**config.mk**
```make
export PLATFORM = ihp-sg13g2
export DESIGN_NAME = referee_1
export DESIGN_NICKNAME = d
export VERILOG_FILES = /design/src/rtl/referee_1_pkg.sv /design/src/rtl/referee_1_rr_arbiter_4.sv /design/src/rtl/referee_1.sv
export SDC_FILE = /design/constraint.sdc
export NUM_CORES = 1
export LEC_CHECK = 0
export ABC_CLOCK_PERIOD_IN_PS = 1700
export BUFFER_PORTS_ARGS = -buffer_cell sg13g2_buf_2
export CELL_PAD_IN_SITES_DETAIL_PLACEMENT = 1
export CELL_PAD_IN_SITES_GLOBAL_PLACEMENT = 2
export CORE_MARGIN = 20
export CORE_UTILIZATION = 28
export CTS_BUF_LIST = sg13g2_buf_4 sg13g2_buf_8
export DETAILED_ROUTE_END_ITERATION = 12
export GPL_ROUTABILITY_DRIVEN = 0
export PLACE_DENSITY_LB_ADDON = 0.08
export SYNTH_ARGS = -nofsm -noshare
export SYNTH_HDL_FRONTEND = slang
export SYNTH_SLANG_ARGS = --single-unit
```
**constraint.sdc**
```tcl
create_clock -name clk -period 1.7 [get_ports clk]
set_input_delay 0.51 -clock clk [delete_from_list [all_inputs] [get_ports clk]]
set_output_delay 0.51 -clock clk [all_outputs]
set_load 0.1 [all_outputs]
```
**src/rtl/referee_1_pkg.sv**
```systemverilog
// Shared definitions for the referee arbiter slice: line geometry, FSM encoding
// and traffic-class indices (the class indices are also used by referee_2 routing).
package referee_1_pkg;

    localparam int LINE_SIZE = 12;
    localparam int NUM_IN    = 4;

    typedef enum logic [1:0] {
        IDLE  = 2'd0,
        RUN   = 2'd1,
        STALL = 2'd2
    } state_t;

    localparam logic [1:0] CLS_POSTED     = 2'd0;
    localparam logic [1:0] CLS_NONPOSTED  = 2'd1;
    localparam logic [1:0] CLS_COMPLETION = 2'd2;
    localparam logic [1:0] CLS_OTHER      = 2'd3;

    // Next input index after idx, wrapping 3 -> 0.
    function automatic logic [1:0] wrap_inc(input logic [1:0] idx);
        return idx + 2'd1;
    endfunction

endpackage

```
**src/rtl/referee_1_rr_arbiter_4.sv**
```systemverilog
// Four-way request arbiter producing a one-hot grant and its index.
// Macro REFEREE_STRICT_PRIO_EN: fixed priority (input 0 highest), no rotating pointer.
module rr_arbiter_4 import referee_1_pkg::*; (
    input  logic [NUM_IN-1:0] i_req,
`ifndef REFEREE_STRICT_PRIO_EN
    input  logic [1:0]        i_rr_ptr,
`endif
    output logic [NUM_IN-1:0] o_grant,
    output logic [1:0]        o_idx,
    output logic              o_any
);

    logic [1:0] w_start;
    logic [1:0] w_cand;

`ifdef REFEREE_STRICT_PRIO_EN
    assign w_start = 2'd0;
`else
    assign w_start = i_rr_ptr;
`endif

    // Walk the four candidates starting at w_start; the 2-bit sum wraps for free.
    always_comb begin
        o_grant = '0;
        o_idx   = 2'd0;
        o_any   = 1'b0;
        w_cand  = 2'd0;
        for (int k = 0; k < NUM_IN; k++) begin
            w_cand = w_start + 2'(k);
            if (!o_any && i_req[w_cand]) begin
                o_any          = 1'b1;
                o_idx          = w_cand;
                o_grant[w_cand] = 1'b1;
            end
        end
    end

endmodule

```
**src/rtl/referee_1.sv**
```systemverilog
// 4:1 arbiter feeding the central transaction FIFO: pops one input FIFO per cycle,
// pushes the line two cycles later. Macro REFEREE_STRICT_PRIO_EN selects strict priority.
module referee_1 import referee_1_pkg::*; (
    input  logic                 clk,
    input  logic                 reset,
    input  logic [LINE_SIZE-1:0] data_in0,
    input  logic [LINE_SIZE-1:0] data_in1,
    input  logic [LINE_SIZE-1:0] data_in2,
    input  logic [LINE_SIZE-1:0] data_in3,
    input  logic [NUM_IN-1:0]    empty_signal,
    input  logic                 almost_full_signal,
    output logic [NUM_IN-1:0]    pop_signal,
    output logic                 push_signal,
    output logic [LINE_SIZE-1:0] data_out
);

    logic [NUM_IN-1:0]    w_req;
    logic [NUM_IN-1:0]    w_grant;
    logic [1:0]           w_idx;
    logic                 w_any;
    state_t               r_state;
    state_t               w_state_next;
    logic                 r_vld_p1;
    logic [1:0]           r_sel_p1;
    logic [LINE_SIZE-1:0] w_mux_p1;
    logic                 r_vld_p2;
    logic [LINE_SIZE-1:0] r_data_p2;

    // Almost-full leaves room only for lines already in flight, so it blocks new pops at once.
    assign w_req = ~empty_signal & {NUM_IN{~almost_full_signal & ~reset}};

`ifdef REFEREE_STRICT_PRIO_EN
    rr_arbiter_4 u_arb (
        .i_req   (w_req),
        .o_grant (w_grant),
        .o_idx   (w_idx),
        .o_any   (w_any)
    );
`else
    logic [1:0] r_rr_ptr;

    always_ff @(posedge clk) begin
        if (reset) begin
            r_rr_ptr <= 2'd0;
        end else if (w_any) begin
            r_rr_ptr <= wrap_inc(w_idx);
        end
    end

    rr_arbiter_4 u_arb (
        .i_req    (w_req),
        .i_rr_ptr (r_rr_ptr),
        .o_grant  (w_grant),
        .o_idx    (w_idx),
        .o_any    (w_any)
    );
`endif

    assign pop_signal = w_grant;

    always_ff @(posedge clk) begin
        if (reset) begin
            r_state <= IDLE;
        end else begin
            r_state <= w_state_next;
        end
    end

    always_comb begin
        w_state_next = r_state;
        case (r_state)
            IDLE: begin
                if (almost_full_signal)      w_state_next = STALL;
                else if (~&empty_signal)     w_state_next = RUN;
            end
            RUN: begin
                if (almost_full_signal)      w_state_next = STALL;
                else if (&empty_signal)      w_state_next = IDLE;
            end
            STALL: begin
                if (!almost_full_signal)     w_state_next = (&empty_signal) ? IDLE : RUN;
            end
            default: w_state_next = IDLE;
        endcase
    end

    // Stage p1: grant registered, the selected FIFO presents its word this cycle
    always_ff @(posedge clk) begin
        if (reset) begin
            r_vld_p1 <= 1'b0;
        end else begin
            r_vld_p1 <= w_any;
        end
    end

    always_ff @(posedge clk) begin
        if (w_any) begin
            r_sel_p1 <= w_idx;
        end
    end

    always_comb begin
        w_mux_p1 = data_in0;
        case (r_sel_p1)
            2'd0:    w_mux_p1 = data_in0;
            2'd1:    w_mux_p1 = data_in1;
            2'd2:    w_mux_p1 = data_in2;
            default: w_mux_p1 = data_in3;
        endcase
    end

    // Stage p2: line captured and pushed to the central FIFO
    always_ff @(posedge clk) begin
        if (reset) begin
            r_vld_p2  <= 1'b0;
            r_data_p2 <= '0;
        end else begin
            r_vld_p2 <= r_vld_p1;
            if (r_vld_p1) begin
                r_data_p2 <= w_mux_p1;
            end
        end
    end

    assign push_signal = r_vld_p2;
    assign data_out    = r_data_p2;

endmodule

```
Word-level counts from Yosys, hierarchy flattened. Index checks and enable logic that the tools add are counted. W data, S select, Z words.

Register bits after elaboration: 18. Input port bits: 55. Output and inout port bits: 17. Logic and storage cells: 67.

Add/subtract/negate cells: 4. $lt $le $gt $ge: 8. Eq/ne operators: 2. Mux-type cells: 29. Bitwise operators: 8. Reductions and logical operators: 11.

Operator list (count): $pmux W12 S3 (1); $mux W4 (4); $lt A2 B3 Y1 const B (4); $mux W1 (12); $or A4 B4 Y4 (3); $bmux W1 S2 (4); $demux W1 S2 (4); $ge A2 B1 Y1 const B (4); $mux W2 (4); $logic_and A1 B1 Y1 (7); $add A2 B1 Y2 const B (2); $add A2 B2 Y2 const B (2); $and A4 B4 Y4 (1); $not A4 Y4 (1); $logic_not A1 Y1 (3); $eq A2 B1 Y1 const B (1); $eq A2 B2 Y1 const B (1); $logic_not A2 Y1 (1); $not A1 Y1 (2); $and A1 B1 Y1 (1).

Depth between registers and ports, before layout. Gate-level depths: netlist of the first run.

Depth in word-level cells: 16. Gate-level depth with buffers: 7. Mapped depth without buffers: 5.

Modules after synthesis. From an unflattened synthesis of the first run, not the netlist that was laid out.

Cell total of the unflattened synthesis: 154. Area total of the unflattened synthesis: 2522.0 µm².

By module, submodules not included: referee_1 (instances 1, cells an instance 122, area an instance 2209.9 µm², sequential area each 881.8 µm²); rr_arbiter_4 (instances 1, cells an instance 32, area an instance 312.1 µm², sequential area each 0.0 µm²).

Worst setup path before layout of the first run. No wires, ideal clock.

Path type: input-to-output. Start: in empty_signal[0]. End: out pop_signal[3]. Data arrival time: 1.803 ns. Data required time: 1.190 ns. Path slack: -0.613 ns. Cell stages on the path: 6. Buffers on the path: 1. Path through: buf_8 -> mux4_1 -> nand2b_2 -> nor3_1 -> a21oi_1 -> o21ai_1.

Longest elaborated chain between the ends: 14. Elaborated cells on any way between the ends: 26. Those cells by class: mux: 15; bitwise: 5; reduce/logical: 6.

Ends and longest elaborated chain: start, declared (line referee_1.sv:10) `input logic [NUM_IN-1:0] empty_signal,`; $not A4 Y4 (*) (line referee_1.sv:30) `assign w_req = ~empty_signal & {NUM_IN{~almost_full_signal & ~reset}};`; $and A4 B4 Y4 (*) (line referee_1.sv:30); $bmux W1 S2 (line referee_1_rr_arbiter_4.sv:30) `if (!o_any && i_req[w_cand]) begin`; $mux W1 (not written as such) (line referee_1_rr_arbiter_4.sv:30); $mux W1 (line referee_1_rr_arbiter_4.sv:30); $logic_not A1 Y1 (line referee_1_rr_arbiter_4.sv:30); $logic_and A1 B1 Y1 (line referee_1_rr_arbiter_4.sv:30); $mux W1 (line referee_1_rr_arbiter_4.sv:30); $logic_not A1 Y1 (line referee_1_rr_arbiter_4.sv:30); $logic_and A1 B1 Y1 (line referee_1_rr_arbiter_4.sv:30); $mux W1 (line referee_1_rr_arbiter_4.sv:30); $logic_not A1 Y1 (line referee_1_rr_arbiter_4.sv:30); $logic_and A1 B1 Y1 (line referee_1_rr_arbiter_4.sv:30); $mux W4 (*) (line referee_1_rr_arbiter_4.sv:30); end, declared (line referee_1.sv:12) `output logic [NUM_IN-1:0] pop_signal,`.

Every way passes the cells marked *; elsewhere a longest branch is shown, timed or not. The select of a mux whose other input is x is not followed.

Worst setup path in the final report of the first run.
Start: in empty_signal[2]. End: out pop_signal[2].

Same word-level chain as after synthesis.

==> impl_metrics.json, run 1 <==
{
  "post-place-ws_ps": -276.0,
  "fp.coreArea_sq_um": 9253,
  "grt-ovfl-total": 0,
  "grt_pass1_wl_mm": 11.89,
  "internal_power_mw": 1.101,
  "critPathCapture": "pop_signal[2]",
  "n_antenna_cell": 0,
  "cap_violations": 0,
  "areaGrowthSynthToFinish_pct": 51.20,
  "cts_tree": "done",
  "stdcell_count": 293,
  "final_area_sq_um": 4110,
  "dr.first_iter.drc_count": 96,
  "firstDrtPassIters": 4,
  "htreeDepth": 2,
  "crit_path_start": "empty_signal[2]",
  "dr_wl_metal3_mm": 3.482,
  "critical_path_depth": 8,
  "yosys_warnings": 1,
  "switching_share_pct": 28.56,
  "grt_use_metal2_pct": 13.96,
  "syn_area_per_cell_sq_um": 17.09,
  "route.detailed.drc": 0,
  "clockPowerShare_pct": 13.7,
  "rr_worst_depth": 10,
  "max_stage_delay_ps": 200,
  "tapCellCount": 0,
  "timing_hold_violations_final": 0,
  "synth_top_area_share_pct": 32.44,
  "ant_nets": 0,
  "fin_ws_ps": -210.9,
  "setup_violations": 4,
  "critPathSlowestCell": "mux4_1",
  "path_class": "input port to output port",
  "grtUsagemetal4_pct": 0,
  "synth_area_leaders": "dfrbpq_1 (32%), mux4_1 (18%), buf_8 (7.8%)",
  "dpl.hpwl_mm": 6.784,
  "grt_use_metal3_pct": 9.008,
  "irDropWorstVdd_uv": 2592,
  "clockBufferDepth": 2,
  "critPathMaxFanout": 5,
  "critPathBufInv": 3,
  "dr_total_vias": 1555,
  "critical_path.reg2reg.endpoint": "r_sel_p1[0]$_DFFE_PP_",
  "cp.arrival_ps": 1400,
  "path_clk_slew_ps": 40,
  "drive_above_1_share_pct": 35.49,
  "cp_cell_sequence": "buf_16 > mux4_1 > nand2b_2 > and2_1 > a221oi_1 > buf_2 > nor2b_2 > buf_16",
  "ys.flop_type": "dfrbpq_1",
  "first_global_vias": 1695,
  "clock_sinks": 18,
  "fin_crit_sh_pct": 112.4,
  "reg2reg_slack_ps": 270,
  "nNetsFinal": 348,
  "cts-buffers-inserted": 5,
  "crit_path_frequent_cell": "buf_16",
  "grt_usage_pct": 5.593,
  "combPwrFrac_pct": 42.3,
  "yosysSeqAreaShare_pct": 32.44,
  "worstReg2RegStart": "r_rr_ptr[1]$_SDFFE_PP0P_",
  "p_sw_mw": 0.4403,
  "totalPowerFinal_mw": 1.542,
  "dieArea_sq_um": 19190,
  "violations": "setup timing",
  "die_x_microns": 138.5,
  "rsz0062_at_grt": "yes",
  "antenna_found_initial": 0,
  "slew_headroom_pct": 88.66,
  "cp_top_family": "buffers and inverters",
  "start_util_pct": 29.37,
  "io_buffers": 71,
  "power_density_nw_per_um2": 375.1,
  "worst_pin_slew_ps": 284.3,
  "ys_ff_latch": 18,
  "slew_viol_final": 0,
  "mostFrequentLayoutCell": "buf_2",
  "busiest_layer": "Metal2",
  "clockRootBuffer": "buf_4",
  "drv_fanout": 0,
  "status": "finished with violations",
  "min_path_type": "register to register",
  "avgViaCountPerCell": 5.307,
  "wl_per_cell_microns": 26.89,
  "routed_wl_mm": 7.879,
  "fp-row-count": 25,
  "seq_power_share_pct": 44.0,
  "wl_metal2_mm": 4.364,
  "cp-end-kind": "output port",
  "mostFrequentLayoutCells": "buf_2 (72), buf_1 (41), nor2b_1 (20), a21oi_1 (18), tiehi (18)",
  "synth.largest_area_cell": "dfrbpq_1",
  "finalCriticalPeriod_ps": 1911,
  "start_kind": "input port",
  "io_pins": 72,
  "synthCells": 159,
  "metal4_length_microns": 32,
  "required_ps": 1190,
  "synth.distinct_cells": 29,
  "place_area_sq_um": 3759,
  "insertion_delay_ps": 190,
  "grt_max_degree": 9,
  "worst_clock_skew_ps": 2.651,
  "syn_area_sq_um": 2718,
  "dp_cells": 280,
  "leakagePower_nw": 321.3,
  "fmax_mhz": 523.3,
  "die_h_microns": 138.5
}
-- synth_stat cells (all sizes together) (2+ instances only) --
| cell type | count |
|---|---|
| nand2b | 3 |
| mux4 | 13 |
| a21oi | 19 |
| o21ai | 7 |
| nor2b | 22 |
| a221oi | 3 |
| dfrbpq | 18 |
| mux2 | 4 |
| and2 | 2 |
| inv | 5 |
| nand4 | 3 |
| buf | 16 |
| nand3b | 4 |
| a22oi | 3 |
| nand2 | 6 |
| nor3 | 3 |
| a21o | 6 |
| nor2 | 18 |
-- cell type report --
class,count,area [sq um]
fill,675,5144
multi-input combinational,119,1555
timing repair buffer,126,1422
sequential,18,885.4
tie,18,130.6
clock buffer,5,72.58
inverter,5,32.66
clock inverter,2,10.89
-- what timing repair did --
| action | in CTS | in global routing |
|---|---|---|
| hold buffers | 0 | 0 |
| gates resized for setup | 17 | 5 |
| setup buffers | 4 | 2 |
| pin swaps | 8 | 6 |
| endpoints found under the hold margin | 0 | 0 |
| setup endpoints to repair | 4 | 4 |
-- sequential cells by signal (all words and copies together), names as in the netlist --
signal / count
data_out: 12
r_rr_ptr: 2
push_signal: 1
r_sel_p1: 2
r_vld_p1: 1
-- worst min-delay path by stage --
stage / from / to / cells after the start
after floorplan: r_vld_p1$_SDFF_PP0_ / data_out[2]$_SDFFE_PP0P_ / 4
after global placement: data_out[8]$_SDFFE_PP0P_ / data_out[8]$_SDFFE_PP0P_ / 3
after detailed placement: data_out[5]$_SDFFE_PP0P_ / data_out[5]$_SDFFE_PP0P_ / 3
after CTS: data_out[5]$_SDFFE_PP0P_ / data_out[5]$_SDFFE_PP0P_ / 3
after global routing: data_out[3]$_SDFFE_PP0P_ / data_out[3]$_SDFFE_PP0P_ / 3
final: data_out[11]$_SDFFE_PP0P_ / data_out[11]$_SDFFE_PP0P_ / 3
-- power groups by stage --
| stage | clock [mW] | sequential (mW) | combinational (mW) |
|---|---|---|---|
| global route | 0.236 | 0.685 | 0.689 |
| global placement | 0 | 0.682 | 0.612 |
| CTS | 0.222 | 0.680 | 0.649 |
| floorplan | 0 | 0.741 | 0.418 |
| finish | 0.212 | 0.678 | 0.652 |
| detailed placement | 0 | 0.685 | 0.621 |
-- routing by layer --
layer | vias up | share of wire (%)
Metal1 | 849 | -
Metal2 | 697 | 55
Metal3 | 9 | 44
Metal4 | 0 | 0.41
Metal5 | - | 0
-- through the flow --
| stage | TNS (ps) | util [%] | hold WS, ps |
|---|---|---|---|
| 2_1_floorplan | -1032 | - | 409.4 |
| 3_3_place_gp | -838.8 | 40.63 | 336.7 |
| 3_5_place_dp | -903.4 | 40.63 | 340.8 |
| 4_1_cts | -757.6 | 43.88 | 354.5 |
| 5_1_grt | -958.9 | 44.41 | 375.8 |
| 6_report | -738.2 | 44.41 | 352.3 |
-- worst register-to-register path, stage delays in order (launching register included) --
cell and delay, ps:
dfrbpq_2 230, buf_2 130, nor2b_2 120, a22oi_1 90
a21o_2 160, a221oi_1 160, buf_2 120, buf_1 70
buf_1 60, buf_1 90, a21o_1 80
-- cells by family after synthesis --
logic type	after synthesis	synth area share, %
compound gates	38	14.35
buf+inv	21	11.02
other cells	1	0.2670
simple gates	64	20.90
mux	17	21.03
flops	18	32.44
(Power assumes the default switching activity.)
==> inputs of run 2 (changes only) <==
- ABC_CLOCK_PERIOD_IN_PS: 1700 -> 2000
- CORE_UTILIZATION: 28 -> 32
- PLACE_DENSITY: unset -> 0.9
- PLACE_DENSITY_LB_ADDON: 0.08 -> unset
- clock period: 1.7 -> 2 ns (I/O delays scaled with it)
==> run 2 against run 1 <==
- the run still ends with setup timing unresolved
- non-clock buffer count did not move
- clock-buffer cell count unchanged
- register-to-register slack about the same
- via count increased by 1.2%
- highest routed layer unchanged
- setup slack gained 56 ps
- sequential power shrank 16%
==> impl_metrics.json, run 2 (synthesis gave the netlist of run 1 again) <==
{
  "status": "finished with violations",
  "violations": "setup timing",
  "p_sw_mw": 0.3777,
  "start_util_pct": 34.10,
  "cap_violations": 0,
  "nNetsFinal": 348,
  "crit_path_frequent_cell": "buf_16",
  "cp_cell_sequence": "buf_16 > buf_2 > and2_1 > a22oi_1 > a21o_2 > a221oi_1 > buf_1 > nor2b_2 > buf_16",
  "grt_pass1_wl_mm": 12.24,
  "dp_cells": 275,
  "firstDrtPassIters": 4,
  "worst_pin_slew_ps": 314.0,
  "htreeDepth": 2,
  "io_pins": 72,
  "cp_top_family": "compound AO/OA/AOI/OAI gates",
  "power_density_nw_per_um2": 322.3,
  "cts_hold_buf": 0,
  "wl_per_cell_microns": 27.52,
  "irDropWorstVdd_uv": 2256,
  "tns_ps": -407.3,
  "path_class": "input port to output port",
  "slew_headroom_pct": 87.48,
  "setup_violations": 4,
  "insertion_delay_ps": 190,
  "clockBufferDepth": 2,
  "totalPowerFinal_mw": 1.305,
  "dieArea_sq_um": 17470,
  "worst_clock_skew_ps": 4.294,
  "seq_power_share_pct": 43.7,
  "avgViaCountPerCell": 5.369,
  "die_x_microns": 132.2,
  "fp-row-count": 23,
  "tapCellCount": 0,
  "rr_worst_depth": 12,
  "finalCriticalPeriod_ps": 2154,
  "critPathCapture": "pop_signal[2]",
  "leakagePower_nw": 244.2,
  "critical_path.reg2reg.endpoint": "r_sel_p1[0]$_DFFE_PP_",
  "start_kind": "input port",
  "first_global_vias": 1707,
  "mostFrequentLayoutCell": "buf_2",
  "ant_nets": 0,
  "cts-buffers-inserted": 5,
  "critPathSlowestCell": "a221oi_1",
  "largest_reg_flops": 12,
  "routed_wl_mm": 8.063,
  "grt_max_degree": 9,
  "rsz0062_at_grt": "yes",
  "fp.coreArea_sq_um": 7971,
  "crit_path_start": "empty_signal[0]",
  "critPathBufInv": 4,
  "cp-end-kind": "output port",
  "cp.arrival_ps": 1550,
  "dr_total_vias": 1573,
  "slew_viol_final": 0,
  "drv_fanout": 0,
  "areaGrowthSynthToFinish_pct": 48.93,
  "switching_share_pct": 28.95,
  "post-place-ws_ps": -169.4,
  "n_antenna_cell": 0,
  "max_stage_delay_ps": 200,
  "timing_hold_violations_final": 0,
  "fin_ws_ps": -154.4,
  "fmax_mhz": 464.2,
  "dpl.hpwl_mm": 6.652,
  "clock_sinks": 18,
  "dr.first_iter.drc_count": 92,
  "grt_usage_pct": 6.350,
  "required_ps": 1400,
  "clockPowerShare_pct": 14.0,
  "fin_crit_sh_pct": 107.7,
  "antenna_found_initial": 0,
  "stdcell_count": 293,
  "drive_above_1_share_pct": 32.42,
  "route.detailed.drc": 0,
  "die_h_microns": 132.2,
  "min_path_type": "register to register",
  "internal_power_mw": 0.9266,
  "worstReg2RegStart": "r_rr_ptr[1]$_SDFFE_PP0P_",
  "critPathMaxFanout": 6,
  "cts_tree": "done",
  "combPwrFrac_pct": 42.3,
  "reg2reg_slack_ps": 280,
  "path_clk_slew_ps": 40,
  "mostFrequentLayoutCells": "buf_2 (67), buf_1 (48), nor2b_1 (21), tiehi (18)",
  "clockRootBuffer": "buf_4",
  "io_buffers": 71,
  "grt-ovfl-total": 0,
  "critical_path_depth": 9
}
## run 2: layout make-up
| class | count | area (sq um) |
|---|---|---|
| inverter | 5 | 29.03 |
| clock inverter | 2 | 10.89 |
| sequential | 18 | 883.6 |
| multi-input combinational | 119 | 1553 |
| clock buffer | 5 | 72.58 |
| tie | 18 | 130.6 |
| timing repair buffer | 126 | 1368 |
| fill | 570 | 3923 |
## run 2: power groups by stage
stage | Clock (mW) | Combinational (mW) | Sequential, mW
2_1_floorplan | 0 | 0.353 | 0.630
3_3_place_gp | 0 | 0.512 | 0.575
3_5_place_dp | 0 | 0.520 | 0.576
4_1_cts | 0.188 | 0.545 | 0.571
5_1_grt | 0.200 | 0.585 | 0.575
6_report | 0.183 | 0.551 | 0.571
## run 2: worst min path at each step
stage,from,endpoint,depth (start not counted)
floorplan,r_vld_p1$_SDFF_PP0_,data_out[2]$_SDFFE_PP0P_,4
global placement,data_out[0]$_SDFFE_PP0P_,data_out[0]$_SDFFE_PP0P_,3
detailed placement,data_out[7]$_SDFFE_PP0P_,data_out[7]$_SDFFE_PP0P_,3
CTS,data_out[7]$_SDFFE_PP0P_,data_out[7]$_SDFFE_PP0P_,3
global route,data_out[7]$_SDFFE_PP0P_,data_out[7]$_SDFFE_PP0P_,3
finish,data_out[0]$_SDFFE_PP0P_,data_out[0]$_SDFFE_PP0P_,3
## run 2: per-stage QoR
step / utilization (%) / area (sq um) / hold slack [ps]
6_report: 50.79 / 4048 / 351.0
3_5_place_dp: 46.57 / 3712 / 339.3
5_1_grt: 50.79 / 4048 / 366.6
3_3_place_gp: 46.57 / 3712 / 337.0
4_1_cts: 50.26 / 4006 / 354.7
2_1_floorplan: - / 2899 / 409.4
## run 2: routing by layer
| layer | vias up | track usage [%] | routed length (microns) |
|---|---|---|---|
| Metal2 | 719 | 18.60 | 5049 |
| Metal4 | 0 | 0 | 54 |
| Metal5 | - | 0 | 0 |
| Metal3 | 6 | 8.173 | 2959 |
| Metal1 | 848 | - | - |
## run 2: what timing repair did
action	4_1_cts	5_1_grt
resized for setup	10	7
setup buffers	13	4
pin swaps	5	6
setup endpoints to repair	4	7
hold endpoints to repair	0	0
## run 2: worst register-to-register path, delay by kind of cell (launching register included)
kind / cells / stage delay, ps
AO/OA/AOI/OAI: 2 / 260
AND/OR/NAND/NOR: 2 / 220
multiplexers: 1 / 290
flip-flops: 1 / 300
buffers and inverters: 7 / 520
==> inputs of run 3 (changes only) <==
- REMOVE_ABC_BUFFERS: unset -> 1
==> run 3 against run 2 <==
- the flow still finishes with violations (setup timing)
- cell area is 0.99% lower
- critical path type unchanged
- sequential cell count stayed put
- combinational power is 2% lower
- setup slack better by 34 ps
==> impl_metrics.json, run 3 (synthesis gave the netlist of run 1 again) <==
{
  "largest_reg_flops": 12,
  "worst_clock_skew_ps": 2.310,
  "stdcell_count": 289,
  "grt-ovfl-total": 0,
  "start_kind": "input port",
  "cp.arrival_ps": 1520,
  "layout.area.seq_sq_um": 881.8,
  "clockRootBuffer": "buf_4",
  "avgViaCountPerCell": 5.405,
  "cap_violations": 0,
  "slew_viol_final": 0,
  "clock_sinks": 18,
  "dr.first_iter.drc_count": 82,
  "timing_hold_violations_final": 0,
  "path_class": "input port to output port",
  "cp_top_family": "simple AND/OR/NAND/NOR gates",
  "die_x_microns": 132.2,
  "first_global_vias": 1666,
  "grt_max_degree": 9,
  "worstReg2RegStart": "r_rr_ptr[0]$_SDFFE_PP0P_",
  "critPathSlowestCell": "a221oi_1",
  "reg2reg_slack_ps": 500,
  "min_path_type": "register to register",
  "areaGrowthSynthToFinish_pct": 47.46,
  "mostFrequentLayoutCell": "buf_2",
  "cp_cell_sequence": "buf_16 > mux4_1 > nand2b_2 > and2_1 > a221oi_1 > nor2b_2 > buf_16",
  "path_clk_slew_ps": 40,
  "nNetsFinal": 344,
  "power_density_nw_per_um2": 320.9,
  "dr_total_vias": 1562,
  "required_ps": 1400,
  "die_h_microns": 132.2,
  "firstDrtPassIters": 4,
  "crit_path_frequent_cell": "buf_16",
  "dpl.hpwl_mm": 6.493,
  "critPathMaxFanout": 8,
  "fin_crit_sh_pct": 106.0,
  "fp-row-count": 23,
  "cts_hold_buf": 0,
  "irDropWorstVdd_uv": 1357,
  "fp.coreArea_sq_um": 7971,
  "start_util_pct": 34.10,
  "clockBufferDepth": 2,
  "io_pins": 72,
  "dp_cells": 273,
  "io_buffers": 71,
  "insertion_delay_ps": 180,
  "slew_headroom_pct": 88.00,
  "place_area_sq_um": 3671,
  "max_stage_delay_ps": 240,
  "antenna_found_initial": 0,
  "htreeDepth": 2,
  "n_antenna_cell": 0,
  "cts-buffers-inserted": 5,
  "multi_input_area_sq_um": 1539,
  "cts_tree": "done",
  "min-delay-start": "r_vld_p1$_SDFF_PP0_",
  "leakagePower_nw": 244.0,
  "worst_pin_slew_ps": 300.9,
  "grt_usage_pct": 5.799,
  "final_area_sq_um": 4008,
  "post-place-ws_ps": -188.0,
  "route.detailed.drc": 0,
  "fmax_mhz": 471.6,
  "ant_nets": 0,
  "grt_pass1_wl_mm": 11.18,
  "rsz0062_at_grt": "yes",
  "finalCriticalPeriod_ps": 2120,
  "mostFrequentLayoutCells": "buf_2 (68), buf_1 (44), nor2b_1 (21)",
  "setup_violations": 4,
  "drive_above_1_share_pct": 31.14,
  "critPathBufInv": 2,
  "status": "finished with violations",
  "violations": "setup timing",
  "tapCellCount": 0,
  "nFillCells": 592,
  "fin_ws_ps": -120.5,
  "routed_wl_mm": 7.777,
  "finish.utilization_pct": 50.28,
  "totalPowerFinal_mw": 1.286,
  "cp-end-kind": "output port",
  "dieArea_sq_um": 17470,
  "crit_path_start": "empty_signal[0]",
  "drv_fanout": 0,
  "wl_per_cell_microns": 26.91
}
==> run 3: final timing paths <==
check | end | cells past startpoint
hold / removal | push_signal$_SDFF_PP0_ | 1
setup / recovery | pop_signal[2] | 7
hold reg to reg | push_signal$_SDFF_PP0_ | 1
setup reg to reg | r_sel_p1[0]$_DFFE_PP_ | 8
==> run 3: report_power, final <==
group	switching [mW]	internal (mW)	total [mW]
Combinational	0.252	0.286	0.539
Clock	0.0807	0.0947	0.176
Sequential	0.0330	0.539	0.572
Total	0.366	0.920	1.29
==> run 3: area by class of cell <==
cell class	instances	share of cell area (%)
clock buffer	5	1.811
clock inverter	2	0.2716
inverter	5	0.6790
multi-input combinational	119	38.39
sequential	18	22.00
tie	18	3.259
timing repair buffer	122	33.59
==> run 3: per-stage QoR <==
stage                     TNS [ps]  hold slack, ps
final                       -324.4           349.0
after global routing        -583.4           380.2
after CTS                   -300.4           352.0
after detailed placement    -561.4           342.1
after global placement      -513.7           339.0
after floorplan             -800.2           468.8
==> run 3: what timing repair did <==
action                                  CTS  global route
endpoints found under the setup margin    4             4
pin swaps                                 3             5
resized for setup                         9             7
setup buffers                             4             5
==> run 3: metal layers <==
| layer | track usage, % | wire length (microns) |
|---|---|---|
| Metal2 | 14.07 | 4175 |
| Metal3 | 9.650 | 3531 |
| Metal5 | 0 | 0 |
| Metal4 | 0 | 70 |
==> run 3: worst reg2reg max path, stage by stage (launching register included) <==
cell and delay, ps:
dfrbpq_1 290, buf_2 170, nand3b_1 90, a21o_1 150, a21o_2 130, a221oi_1 230
buf_1 120, buf_1 110, a21o_1 90
